File: config.mk
export PLATFORM = asap7
export DESIGN_NAME = store_stage_flat
export DESIGN_NICKNAME = d
export VERILOG_FILES = /design/src/rtl/store_stage_if.sv /design/src/rtl/store_stage.sv /design/src/flat_wrapper.sv
export SDC_FILE = /design/constraint.sdc
export NUM_CORES = 2
export LEC_CHECK = 0
export BUFFER_PORTS_ARGS = -buffer_cell BUFx2_ASAP7_75t_R
export CAP_MARGIN = 0
export CORE_MARGIN = 2
export CORE_UTILIZATION = 46
export CORNER = TC
export DETAILED_ROUTE_END_ITERATION = 8
export PLACE_DENSITY = 0.78
export SLEW_MARGIN = 20
export SYNTH_ARGS = -nofsm -noshare
export SYNTH_HDL_FRONTEND = slang
export SYNTH_SLANG_ARGS = --single-unit
File: constraint.sdc
# times in ps, capacitances in fF
create_clock -name clk -period 300 [get_ports clk]
set_clock_uncertainty 5 [all_clocks]
set_input_delay 15 -clock clk [delete_from_list [all_inputs] [get_ports clk]]
set_output_delay 15 -clock clk [all_outputs]
set_load 5 [all_outputs]
File: src/rtl/store_stage_if.sv
// Execute->store packet bus: execute drives the packet, store answers with in_ready.
interface store_stage_if #(
  parameter int NUM_LANES = 4,
  parameter int DATA_W    = 64,
  parameter int REG_ID_W  = 5
);
  logic                        in_valid;
  logic                        in_ready;
  logic [2:0]                  in_kind;
  logic [NUM_LANES-1:0]        in_exec_mask;
  logic [DATA_W-1:0]           in_pc;
  logic [REG_ID_W-1:0]         in_reg_id;
  logic [NUM_LANES*DATA_W-1:0] in_vec_a;
  logic [NUM_LANES*DATA_W-1:0] in_vec_b;
  logic [DATA_W-1:0]           in_tgt0;
  logic [DATA_W-1:0]           in_tgt1;
  logic [NUM_LANES-1:0]        in_mask0;
  logic [NUM_LANES-1:0]        in_mask1;
  logic                        in_restore_pc;

  modport master (
    output in_valid, in_kind, in_exec_mask, in_pc, in_reg_id, in_vec_a, in_vec_b,
           in_tgt0, in_tgt1, in_mask0, in_mask1, in_restore_pc,
    input  in_ready
  );

  modport slave (
    input  in_valid, in_kind, in_exec_mask, in_pc, in_reg_id, in_vec_a, in_vec_b,
           in_tgt0, in_tgt1, in_mask0, in_mask1, in_restore_pc,
    output in_ready
  );
endinterface

File: src/rtl/store_stage.sv
// Store stage: retires execute packets (writeback, per-lane memory ops, fetch redirects, halt).
// Latency: 1 cycle WB / 1 per redirect / 1 per store lane / 2 per load lane; one packet in flight.
// Backpressure: in_ready only in IDLE; requests held until ready. STORE_STAGE_STATS_EN adds counters.
module store_stage #(
  parameter int NUM_LANES = 4,
  parameter int DATA_W    = 64,
  parameter int REG_ID_W  = 5,
  parameter int REG_PC_ID = 31
) (
  input  logic                        clk,
  input  logic                        reset,
  store_stage_if.slave                ex,
  output logic                        rf_we,
  output logic [REG_ID_W-1:0]         rf_wr_id,
  output logic [NUM_LANES*DATA_W-1:0] rf_wr_data,
  output logic [NUM_LANES-1:0]        rf_wr_mask,
  output logic                        rf_mark_valid,
  output logic                        mem_req_valid,
  input  logic                        mem_req_ready,
  output logic                        mem_req_we,
  output logic [DATA_W-1:0]           mem_req_addr,
  output logic [DATA_W-1:0]           mem_req_wdata,
  input  logic                        mem_rsp_valid,
  input  logic [DATA_W-1:0]           mem_rsp_data,
  output logic                        redir_valid,
  input  logic                        redir_ready,
  output logic [DATA_W-1:0]           redir_pc,
  output logic [NUM_LANES-1:0]        redir_mask,
  output logic                        halted
`ifdef STORE_STAGE_STATS_EN
  ,
  output logic [31:0]                 stat_retired,
  output logic [31:0]                 stat_mem_ops,
  output logic [31:0]                 stat_stall_cycles
`endif
);
  localparam int LW = (NUM_LANES > 1) ? $clog2(NUM_LANES) : 1;
  localparam logic [2:0] K_HALT = 3'd0, K_JMP = 3'd1, K_CJMP = 3'd2;
  localparam logic [2:0] K_LOAD = 3'd3, K_STORE = 3'd4, K_STVAL = 3'd5;

  typedef enum logic [2:0] {S_IDLE, S_MEM_REQ, S_MEM_RSP, S_WB, S_REDIR0, S_REDIR1, S_HALT} state_t;
  state_t state, state_nxt;

  logic [2:0]                  kind_q;
  logic [NUM_LANES-1:0]        mask_q, mask0_q, mask1_q;
  logic [REG_ID_W-1:0]         reg_id_q;
  logic [NUM_LANES*DATA_W-1:0] vec_a_q, vec_b_q;
  logic [DATA_W-1:0]           tgt0_q, tgt1_q;
  logic                        restore_q;
  logic [LW-1:0]               lane_q, lane_first_q;
  logic [DATA_W-1:0]           lane_buf [NUM_LANES];

  logic          accept;
  logic [LW-1:0] in_first, lane_nxt;
  logic          in_any, lane_more;

  assign ex.in_ready = (state == S_IDLE);
  assign accept      = ex.in_valid && ex.in_ready;

  // Descending scan so the lowest qualifying lane wins.
  always_comb begin
    in_first  = '0;
    in_any    = 1'b0;
    lane_nxt  = '0;
    lane_more = 1'b0;
    for (int i = NUM_LANES - 1; i >= 0; i--) begin
      if (ex.in_exec_mask[i]) begin
        in_first = i[LW-1:0];
        in_any   = 1'b1;
      end
      if (mask_q[i] && (i > int'(lane_q))) begin
        lane_nxt  = i[LW-1:0];
        lane_more = 1'b1;
      end
    end
  end

  always_comb begin
    state_nxt = state;
    case (state)
      S_IDLE: begin
        if (accept) begin
          case (ex.in_kind)
            K_HALT:  state_nxt = S_HALT;
            K_JMP:   state_nxt = (ex.in_exec_mask != '0) ? S_REDIR0 : S_IDLE;
            K_CJMP: begin
              if (ex.in_mask0 != '0)      state_nxt = S_REDIR0;
              else if (ex.in_mask1 != '0) state_nxt = S_REDIR1;
              else                        state_nxt = S_IDLE;
            end
            K_LOAD, K_STORE: state_nxt = in_any ? S_MEM_REQ : S_WB;
            K_STVAL: state_nxt = S_WB;
            default: state_nxt = S_IDLE;  // unknown kinds are dropped
          endcase
        end
      end
      S_MEM_REQ: begin
        if (mem_req_ready) begin
          if (kind_q == K_LOAD) state_nxt = S_MEM_RSP;
          else if (!lane_more)  state_nxt = S_IDLE;
        end
      end
      S_MEM_RSP: if (mem_rsp_valid) state_nxt = lane_more ? S_MEM_REQ : S_WB;
      S_WB:      state_nxt = (kind_q == K_LOAD && restore_q && mask_q != '0) ? S_REDIR0 : S_IDLE;
      S_REDIR0:  if (redir_ready) state_nxt = (kind_q == K_CJMP && mask1_q != '0) ? S_REDIR1 : S_IDLE;
      S_REDIR1:  if (redir_ready) state_nxt = S_IDLE;
      S_HALT:    state_nxt = S_HALT;
      default:   state_nxt = S_IDLE;
    endcase
  end

  always_ff @(posedge clk) begin
    if (reset) begin
      state        <= S_IDLE;
      kind_q       <= '0;
      mask_q       <= '0;
      mask0_q      <= '0;
      mask1_q      <= '0;
      reg_id_q     <= '0;
      vec_a_q      <= '0;
      vec_b_q      <= '0;
      tgt0_q       <= '0;
      tgt1_q       <= '0;
      restore_q    <= 1'b0;
      lane_q       <= '0;
      lane_first_q <= '0;
      for (int i = 0; i < NUM_LANES; i++) lane_buf[i] <= '0;
    end else begin
      state <= state_nxt;
      if (accept) begin
        kind_q       <= ex.in_kind;
        mask_q       <= ex.in_exec_mask;
        mask0_q      <= ex.in_mask0;
        mask1_q      <= ex.in_mask1;
        reg_id_q     <= ex.in_reg_id;
        vec_a_q      <= ex.in_vec_a;
        vec_b_q      <= ex.in_vec_b;
        tgt0_q       <= ex.in_tgt0;
        tgt1_q       <= ex.in_tgt1;
        restore_q    <= ex.in_restore_pc;
        lane_q       <= in_first;
        lane_first_q <= in_first;
      end
      if (state == S_MEM_REQ && mem_req_ready && kind_q != K_LOAD && lane_more)
        lane_q <= lane_nxt;
      if (state == S_MEM_RSP && mem_rsp_valid) begin
        lane_buf[lane_q] <= mem_rsp_data;
        if (lane_more) lane_q <= lane_nxt;
      end
    end
  end

  always_comb begin
    rf_we         = (state == S_WB);
    rf_mark_valid = rf_we;
    rf_wr_id      = '0;
    rf_wr_mask    = '0;
    rf_wr_data    = '0;
    if (rf_we) begin
      rf_wr_id   = (kind_q == K_LOAD && restore_q) ? REG_ID_W'(REG_PC_ID) : reg_id_q;
      rf_wr_mask = mask_q;
      for (int i = 0; i < NUM_LANES; i++)
        if (mask_q[i])
          rf_wr_data[i*DATA_W +: DATA_W] = (kind_q == K_LOAD) ? lane_buf[i] : vec_a_q[i*DATA_W +: DATA_W];
    end
  end

  always_comb begin
    mem_req_valid = (state == S_MEM_REQ);
    mem_req_we    = mem_req_valid && (kind_q == K_STORE);
    mem_req_addr  = mem_req_valid ? vec_a_q[int'(lane_q)*DATA_W +: DATA_W] : '0;
    mem_req_wdata = mem_req_we ? vec_b_q[int'(lane_q)*DATA_W +: DATA_W] : '0;
    redir_valid   = (state == S_REDIR0) || (state == S_REDIR1);
    redir_pc      = '0;
    redir_mask    = '0;
    if (state == S_REDIR0) begin
      redir_pc   = (kind_q == K_LOAD) ? lane_buf[lane_first_q] : tgt0_q;
      redir_mask = (kind_q == K_CJMP) ? mask0_q : mask_q;
    end else if (state == S_REDIR1) begin
      redir_pc   = tgt1_q;
      redir_mask = mask1_q;
    end
    halted = (state == S_HALT);
  end

`ifdef STORE_STAGE_STATS_EN
  logic retire_evt;
  assign retire_evt = (state_nxt == S_IDLE) &&
                      ((state != S_IDLE) || (accept && ex.in_kind <= K_STVAL));

  always_ff @(posedge clk) begin
    if (reset) begin
      stat_retired      <= '0;
      stat_mem_ops      <= '0;
      stat_stall_cycles <= '0;
    end else begin
      if (retire_evt) stat_retired <= stat_retired + 32'd1;
      if (mem_req_valid && mem_req_ready) stat_mem_ops <= stat_mem_ops + 32'd1;
      if ((mem_req_valid && !mem_req_ready) || (redir_valid && !redir_ready))
        stat_stall_cycles <= stat_stall_cycles + 32'd1;
    end
  end
`endif
endmodule
File: src/flat_wrapper.sv
// flat-port wrapper written by rule: the top's interface ports become plain ports
module store_stage_flat 
#(
  parameter int NUM_LANES = 4,
  parameter int DATA_W    = 64,
  parameter int REG_ID_W  = 5,
  parameter int REG_PC_ID = 31
)
  (clk, reset, rf_we, rf_wr_id, rf_wr_data, rf_wr_mask, rf_mark_valid, mem_req_valid, mem_req_ready, mem_req_we, mem_req_addr, mem_req_wdata, mem_rsp_valid, mem_rsp_data, redir_valid, redir_ready, redir_pc, redir_mask, halted, ex_in_valid, ex_in_kind, ex_in_exec_mask, ex_in_pc, ex_in_reg_id, ex_in_vec_a, ex_in_vec_b, ex_in_tgt0, ex_in_tgt1, ex_in_mask0, ex_in_mask1, ex_in_restore_pc, ex_in_ready);
  store_stage_if #(.NUM_LANES(NUM_LANES), .DATA_W(DATA_W), .REG_ID_W(REG_ID_W)) ex_i ();
  input  logic clk;
  input  logic reset;
  output logic rf_we;
  output logic [REG_ID_W-1:0] rf_wr_id;
  output logic [NUM_LANES*DATA_W-1:0] rf_wr_data;
  output logic [NUM_LANES-1:0] rf_wr_mask;
  output logic rf_mark_valid;
  output logic mem_req_valid;
  input  logic mem_req_ready;
  output logic mem_req_we;
  output logic [DATA_W-1:0] mem_req_addr;
  output logic [DATA_W-1:0] mem_req_wdata;
  input  logic mem_rsp_valid;
  input  logic [DATA_W-1:0] mem_rsp_data;
  output logic redir_valid;
  input  logic redir_ready;
  output logic [DATA_W-1:0] redir_pc;
  output logic [NUM_LANES-1:0] redir_mask;
  output logic halted;
  input wire logic [$bits(ex_i.in_valid)-1:0] ex_in_valid;
  input wire logic [$bits(ex_i.in_kind)-1:0] ex_in_kind;
  input wire logic [$bits(ex_i.in_exec_mask)-1:0] ex_in_exec_mask;
  input wire logic [$bits(ex_i.in_pc)-1:0] ex_in_pc;
  input wire logic [$bits(ex_i.in_reg_id)-1:0] ex_in_reg_id;
  input wire logic [$bits(ex_i.in_vec_a)-1:0] ex_in_vec_a;
  input wire logic [$bits(ex_i.in_vec_b)-1:0] ex_in_vec_b;
  input wire logic [$bits(ex_i.in_tgt0)-1:0] ex_in_tgt0;
  input wire logic [$bits(ex_i.in_tgt1)-1:0] ex_in_tgt1;
  input wire logic [$bits(ex_i.in_mask0)-1:0] ex_in_mask0;
  input wire logic [$bits(ex_i.in_mask1)-1:0] ex_in_mask1;
  input wire logic [$bits(ex_i.in_restore_pc)-1:0] ex_in_restore_pc;
  output wire logic [$bits(ex_i.in_ready)-1:0] ex_in_ready;
  assign ex_i.in_valid = ex_in_valid;
  assign ex_i.in_kind = ex_in_kind;
  assign ex_i.in_exec_mask = ex_in_exec_mask;
  assign ex_i.in_pc = ex_in_pc;
  assign ex_i.in_reg_id = ex_in_reg_id;
  assign ex_i.in_vec_a = ex_in_vec_a;
  assign ex_i.in_vec_b = ex_in_vec_b;
  assign ex_i.in_tgt0 = ex_in_tgt0;
  assign ex_i.in_tgt1 = ex_in_tgt1;
  assign ex_i.in_mask0 = ex_in_mask0;
  assign ex_i.in_mask1 = ex_in_mask1;
  assign ex_i.in_restore_pc = ex_in_restore_pc;
  assign ex_in_ready = ex_i.in_ready;
  store_stage #(.NUM_LANES(NUM_LANES), .DATA_W(DATA_W), .REG_ID_W(REG_ID_W), .REG_PC_ID(REG_PC_ID)) u_core (.clk(clk), .reset(reset), .ex(ex_i), .rf_we(rf_we), .rf_wr_id(rf_wr_id), .rf_wr_data(rf_wr_data), .rf_wr_mask(rf_wr_mask), .rf_mark_valid(rf_mark_valid), .mem_req_valid(mem_req_valid), .mem_req_ready(mem_req_ready), .mem_req_we(mem_req_we), .mem_req_addr(mem_req_addr), .mem_req_wdata(mem_req_wdata), .mem_rsp_valid(mem_rsp_valid), .mem_rsp_data(mem_rsp_data), .redir_valid(redir_valid), .redir_ready(redir_ready), .redir_pc(redir_pc), .redir_mask(redir_mask), .halted(halted));
endmodule
## Word level (Yosys, flattened, before mapping)

Memories as Yosys holds them, arrays and structs flattened. A register that Yosys moved wholly into a read port is not among the register bits.
Cells that the tools add are included.

| operators by class | value |
|---|---|
| eq/ne operators | 21 |
| reduce and logical (&&, ||, !) cells | 23 |
| magnitude comparators | 3 |
| multiplexer cells | 64 |
| shift-type cells | 2 |

Operators by type and width:

| operator | number |
|---|---|
| $mux 64 | 14 |
| $shiftx 256x9->64 | 2 |
| $mux 256 | 1 |
| $reduce_or 64->1 | 1 |
| $mux 3 | 12 |
| $mux 2 | 16 |
| $pmux 3 s7 | 1 |
| $reduce_bool 4->1 | 5 |
| $eq 3x2->1 const B | 6 |
| $eq 3x3->1 const B | 6 |
| $mux 4 | 4 |
| $pmux 3 s5 | 1 |
| $mux 1 | 13 |
| $logic_and 1x1->1 | 12 |
| $mux 5 | 2 |
| $ne 2x2->1 const B | 4 |
| $eq 3x1->1 const B | 2 |
| $logic_not 3->1 | 2 |
| $reduce_and 6->1 | 1 |
| $gt 2x2->1 const A | 2 |
| $ne 3x2->1 const B | 1 |
| $ne 3x3->1 const B | 1 |
| $gt 1x2->1 const A | 1 |
| $ne 2x1->1 const B | 1 |
| 2 further kinds | 2 |

| word-level totals | value |
|---|---|
| memory bits (writable) | 256 |
| bits of input ports | 795 |
| memories | 1 |
| output and inout bits | 468 |
| flip-flop bits (word level) | 668 |

Memory list:

| memory | words | width | read ports | clocked after memory_dff | wr ports | RTL line | source |
|---|---|---|---|---|---|---|---|
| u_core.lane_buf | 4 | 64 | 5 | 1 | 4 | store_stage.sv:51 | `logic [DATA_W-1:0] lane_buf [NUM_LANES];` |

## Logic depth before layout (Yosys ltp)

| depth | value |
|---|---|
| word-level depth | 9 |
| depth in mapped cells | 9 |

## Worst setup path after synthesis

OpenSTA, ideal clock, no wires.

| path | value |
|---|---|
| kind | reg-to-output |
| from | reg u_core.state[0] |
| to | out rf_wr_data[100] |
| cell stages (with the launch flop) | 8 |
| slack | 1.3 ps |
| arrival | 278.7 ps |
| cells stage by stage | DFFHQNx1 -> BUFx2 -> OR3x1 -> BUFx3 -> NOR2x1 -> BUFx2 -> BUFx2 -> OA211x2 |

| between the ends | value |
|---|---|
| cells in the longest elaborated chain, start to end | 2 |

RTL lines:

| what | RTL line | source |
|---|---|---|
| start: declaration | store_stage.sv:42 | `state_t state, state_nxt;` |
| start signal: assignment | store_stage.sv:129 | `state <= state_nxt;` |
| $eq 3x2->1 | store_stage.sv:154 | `rf_we = (state == S_WB);` |
| $mux 256 | store_stage.sv:159 | `if (rf_we) begin` |
| end: declaration | flat_wrapper.sv:15 | `output logic [NUM_LANES*DATA_W-1:0] rf_wr_data;` |

No other way between the ends.

## Worst setup path in the final report

| path | value |
|---|---|
| from | reg u_core.kind_q[0] |
| to | out rf_wr_data[170] |

| between the ends | value |
|---|---|
| cells in the longest elaborated chain, start to end | 4 |

RTL lines:

| what | RTL line | source |
|---|---|---|
| start: declaration | store_stage.sv:44 | `logic [2:0] kind_q;` |
| start signal: assignment | store_stage.sv:131 | `kind_q <= ex.in_kind;` |
| $eq 3x2->1 | store_stage.sv:164 | `rf_wr_data[i*DATA_W +: DATA_W] = (kind_q == K_LOAD) ? lane_buf[i] : vec_a_q[i*DATA_W +: DATA_W];` |
| $mux 64 | store_stage.sv:164 |  |
| $mux 64 | store_stage.sv:163 | `if (mask_q[i])` |
| $mux 256 | store_stage.sv:159 |  |

No other way between the ends.

==> results.cfg <==
[clock_network]
clkLatencyLatePin_ps = 114
cts_sinks = 926
cts_made_buffers = 52
cts-root-buf = BUFx8
h-tree-depth = 2
clk_path_buf_depth = 3
cts_tree = done
clkSlewWorstSetupHoldPaths_ps = 17

[logic_synthesis]
yosysTopAreaCellShare_pct = 39.0
yosys-top-cells-area = DFFHQNx1 39%, OA211x2 22%, NAND2x1 13%
ys_seq_area_share_pct = 39.0
synth_compound_area_share_pct = 32.0
synth_commonest_cells = 1313 x OA211x2, 1039 x NAND2x1, 926 x DFFHQNx1
yosysTopAreaCell = DFFHQNx1
synth_xor_area_share_pct = 0.0232
synth.net_count = 6267
async_reset_ff_share_pct = 0
synthCells = 5472
ys.warnings.count = 1
synth_ff_type = DFFHQNx1
synth-simple-area-share_pct = 19.7
synthDistinctLibCells = 29
yosys_register_bits = 926
synth_comb_area_leader = compound AO/OA/AOI/OAI gates
netlist_area_um2 = 692
synthMostInstantiatedCell = OA211x2
synth_adder_area_share_pct = 0
avgSynthCellArea_um2 = 0.127

[sta]
rsz0062_at_grt = true
worstMarginPinSlew_ps = 240
period_needed_ps = 441
setup_viol = 1385
whs_ps = -36.4
drv_slew = 0
hold_viol = 213
max_slew_margin_pct = 25.1
fmax_ghz = 2.27
timing.final.ws_setup_ps = -141
min_period_over_period_pct = 147

[drt]
first_iter_violations = 2972
wirelength_um = 36000
route.detailed.drc = 0
routedWlPerCell_um = 3.61
dr_total_vias = 84433
detail-route-antenna-nets = 0
drt_pass1_iterations = 7
vias_per_cell = 8.47

[worst_hold_path]
hold_path_depth = 4
hp-start = ex_in_vec_a[160]
hp-class = in -> reg
hold_end = u_core.vec_a_q[160]

[worst_setup_path]
worstSetupEndpointType = output port
reg2reg_from = u_core.state[0]
path_class = reg -> out
reg2reg_slack_ps = -92
r2r_end = u_core.vec_a_q[50]
crit_fanout = 12
ff2ff_path_depth = 9
critPathLaunchType = register
crit_path_start = u_core.kind_q[0]
required_ps = 280
cp.arrival_ps = 421

[die]
row_count = 143
core_um2 = 1490
die_w_um = 42.8
ioPinCount = 1263
fp.dieH_um = 42.8
start_util_pct = 46.3
dieArea_um2 = 1830

[global_routing]
grt.overflow.total = 0
grt_pass1_vias = 60549
grt_pass1_wl_um = 39500
track_usage_pct = 17.5
grt.m2_usage_pct = 35.6
grt_max_degree = 139
grt.busiest_layer = M2
m4_usage_pct = 9.51
m3_usage_pct = 34.1

[place]
dp_hpwl_um = 20000
placed_cells = 6762
io_buffers = 1198
gp_congestion = 0.628
dp_slack_ps = -28.2

[status]
status = finished with violations
violations = negative hold slack, negative setup slack

[final_layout]
n_fill_cell = 4741
final_net_count = 10370
layoutNonFillerInstCount = 9973
drive_above_1_share_pct = 69.1
area_delta_synth_final_pct = 52.6
utilization_pct = 70.7
n_antenna_cell = 0

[power]
p_leak_nw = 1100
powerDensity_nw_per_um2 = 16200
ir_drop_mv = 10.3
fin_total_pwr_mw = 17.1

[flow_run]
cap_violations = 0
cells in the final DEF, fill, tap and decap left out, types with 5 or more instances in the layout:
cell type,n
AND4x1,5
BUFx8,7
BUFx4f,28
AND3x1,10
BUFx10,23
AO22x1,65
OR3x1,71
AO21x1,10
BUFx12f,54
DFFHQNx1,921
OA211x2,1313
OR4x1,6
OR2x2,337
BUFx2,4103
NAND2x1,1037
AOI21x1,11
BUFx3,174
AO32x1,128
BUFx16f,53
INVx3,8
OA21x2,259
INVx2,8
BUFx6f,243
INVx1,490
NOR2x1,75
OAI21x1,130
sequential cells by signal, summed over array words and instances (netlist names), named ones only:
signal,flops
u_core.lane_buf,256
u_core.vec_a_q,256
u_core.vec_b_q,256
u_core.tgt0_q,64
u_core.tgt1_q,64
u_core.reg_id_q,5
u_core.mask0_q,4
u_core.mask1_q,4
u_core.mask_q,4
u_core.kind_q,3
u_core.state,3
u_core.lane_first_q,2
u_core.lane_q,2
u_core.restore_q,1
cell type report:
type	count	area (um^2)	share of cell area [%]
clock buffers	81	20.7	1.96
flip-flops and latches	926	270	25.6
clock inverters	13	2.29	0.217
multi-input cells	3481	359	34.0
inverters	500	22.1	2.09
well taps	358	10.4	0.988
repair buffers	4614	372	35.2
power by group:
group          internal (mW)  switching, mW  leakage (nW)
sequential              5.22          0.723           208
combinational           4.07           4.15           860
clock                   1.47           1.44          34.0
total                   10.8           6.31          1100
routing by layer:
layer	up-vias	routed length, um
M4	2985	7140
M2	41629	8480
M3	12354	16600
M1	27280	-
M7	-	84
M6	41	96
M5	144	3650
metrics by stage:
step                area (um^2)  setup TNS, ps  hold WS (ps)
floorplan                   692              0          17.1
global route               1060        -101189         -46.7
global placement            787          -4592          39.0
finish                     1060         -95923         -36.4
CTS                         922         -77916         -78.9
detailed placement          787          -6822          39.8
how the worst max path moves through the flow:
| stage | endpoint | depth (start not counted) |
|---|---|---|
| finish | rf_wr_data[170] | 8 |
| detailed placement | u_core.lane_buf[1][21] | 7 |
| global placement | u_core.lane_buf[1][26] | 7 |
| global route | rf_wr_data[170] | 8 |
| floorplan | rf_wr_data[100] | 7 |
| CTS | mem_req_wdata[18] | 9 |
worst max-delay path, cell delays in order (launching register included):
cell,delay (ps)
DFFHQNx1,66
INVx2,17
AND3x4,36
BUFx3,23
BUFx6f,25
BUFx6f,28
NAND2x1,17
OA211x2,47
BUFx2,35
cells by family (layout without fill, tap and decap cells):
kind of cell              after synthesis  after routing
xor gates and xnor gates                1              1
DFF                                   926            926
AOI/OAI and AO/OA                    1923           1923
buffers and inverters                1065           5208
and+or+nand+nor                      1557           1557
what timing repair did:
action / 4_1_cts / 5_1_grt
hold endpoints to repair: 926 / 682
resized for setup: 227 / 249
endpoints found under the setup margin: 1062 / 1385
setup buffers: 18 / 19
gates cloned: 16 / 22
pin swaps: 9 / 63
hold buffers: 1379 / 1663
Power figures use the tool's default switching activity.
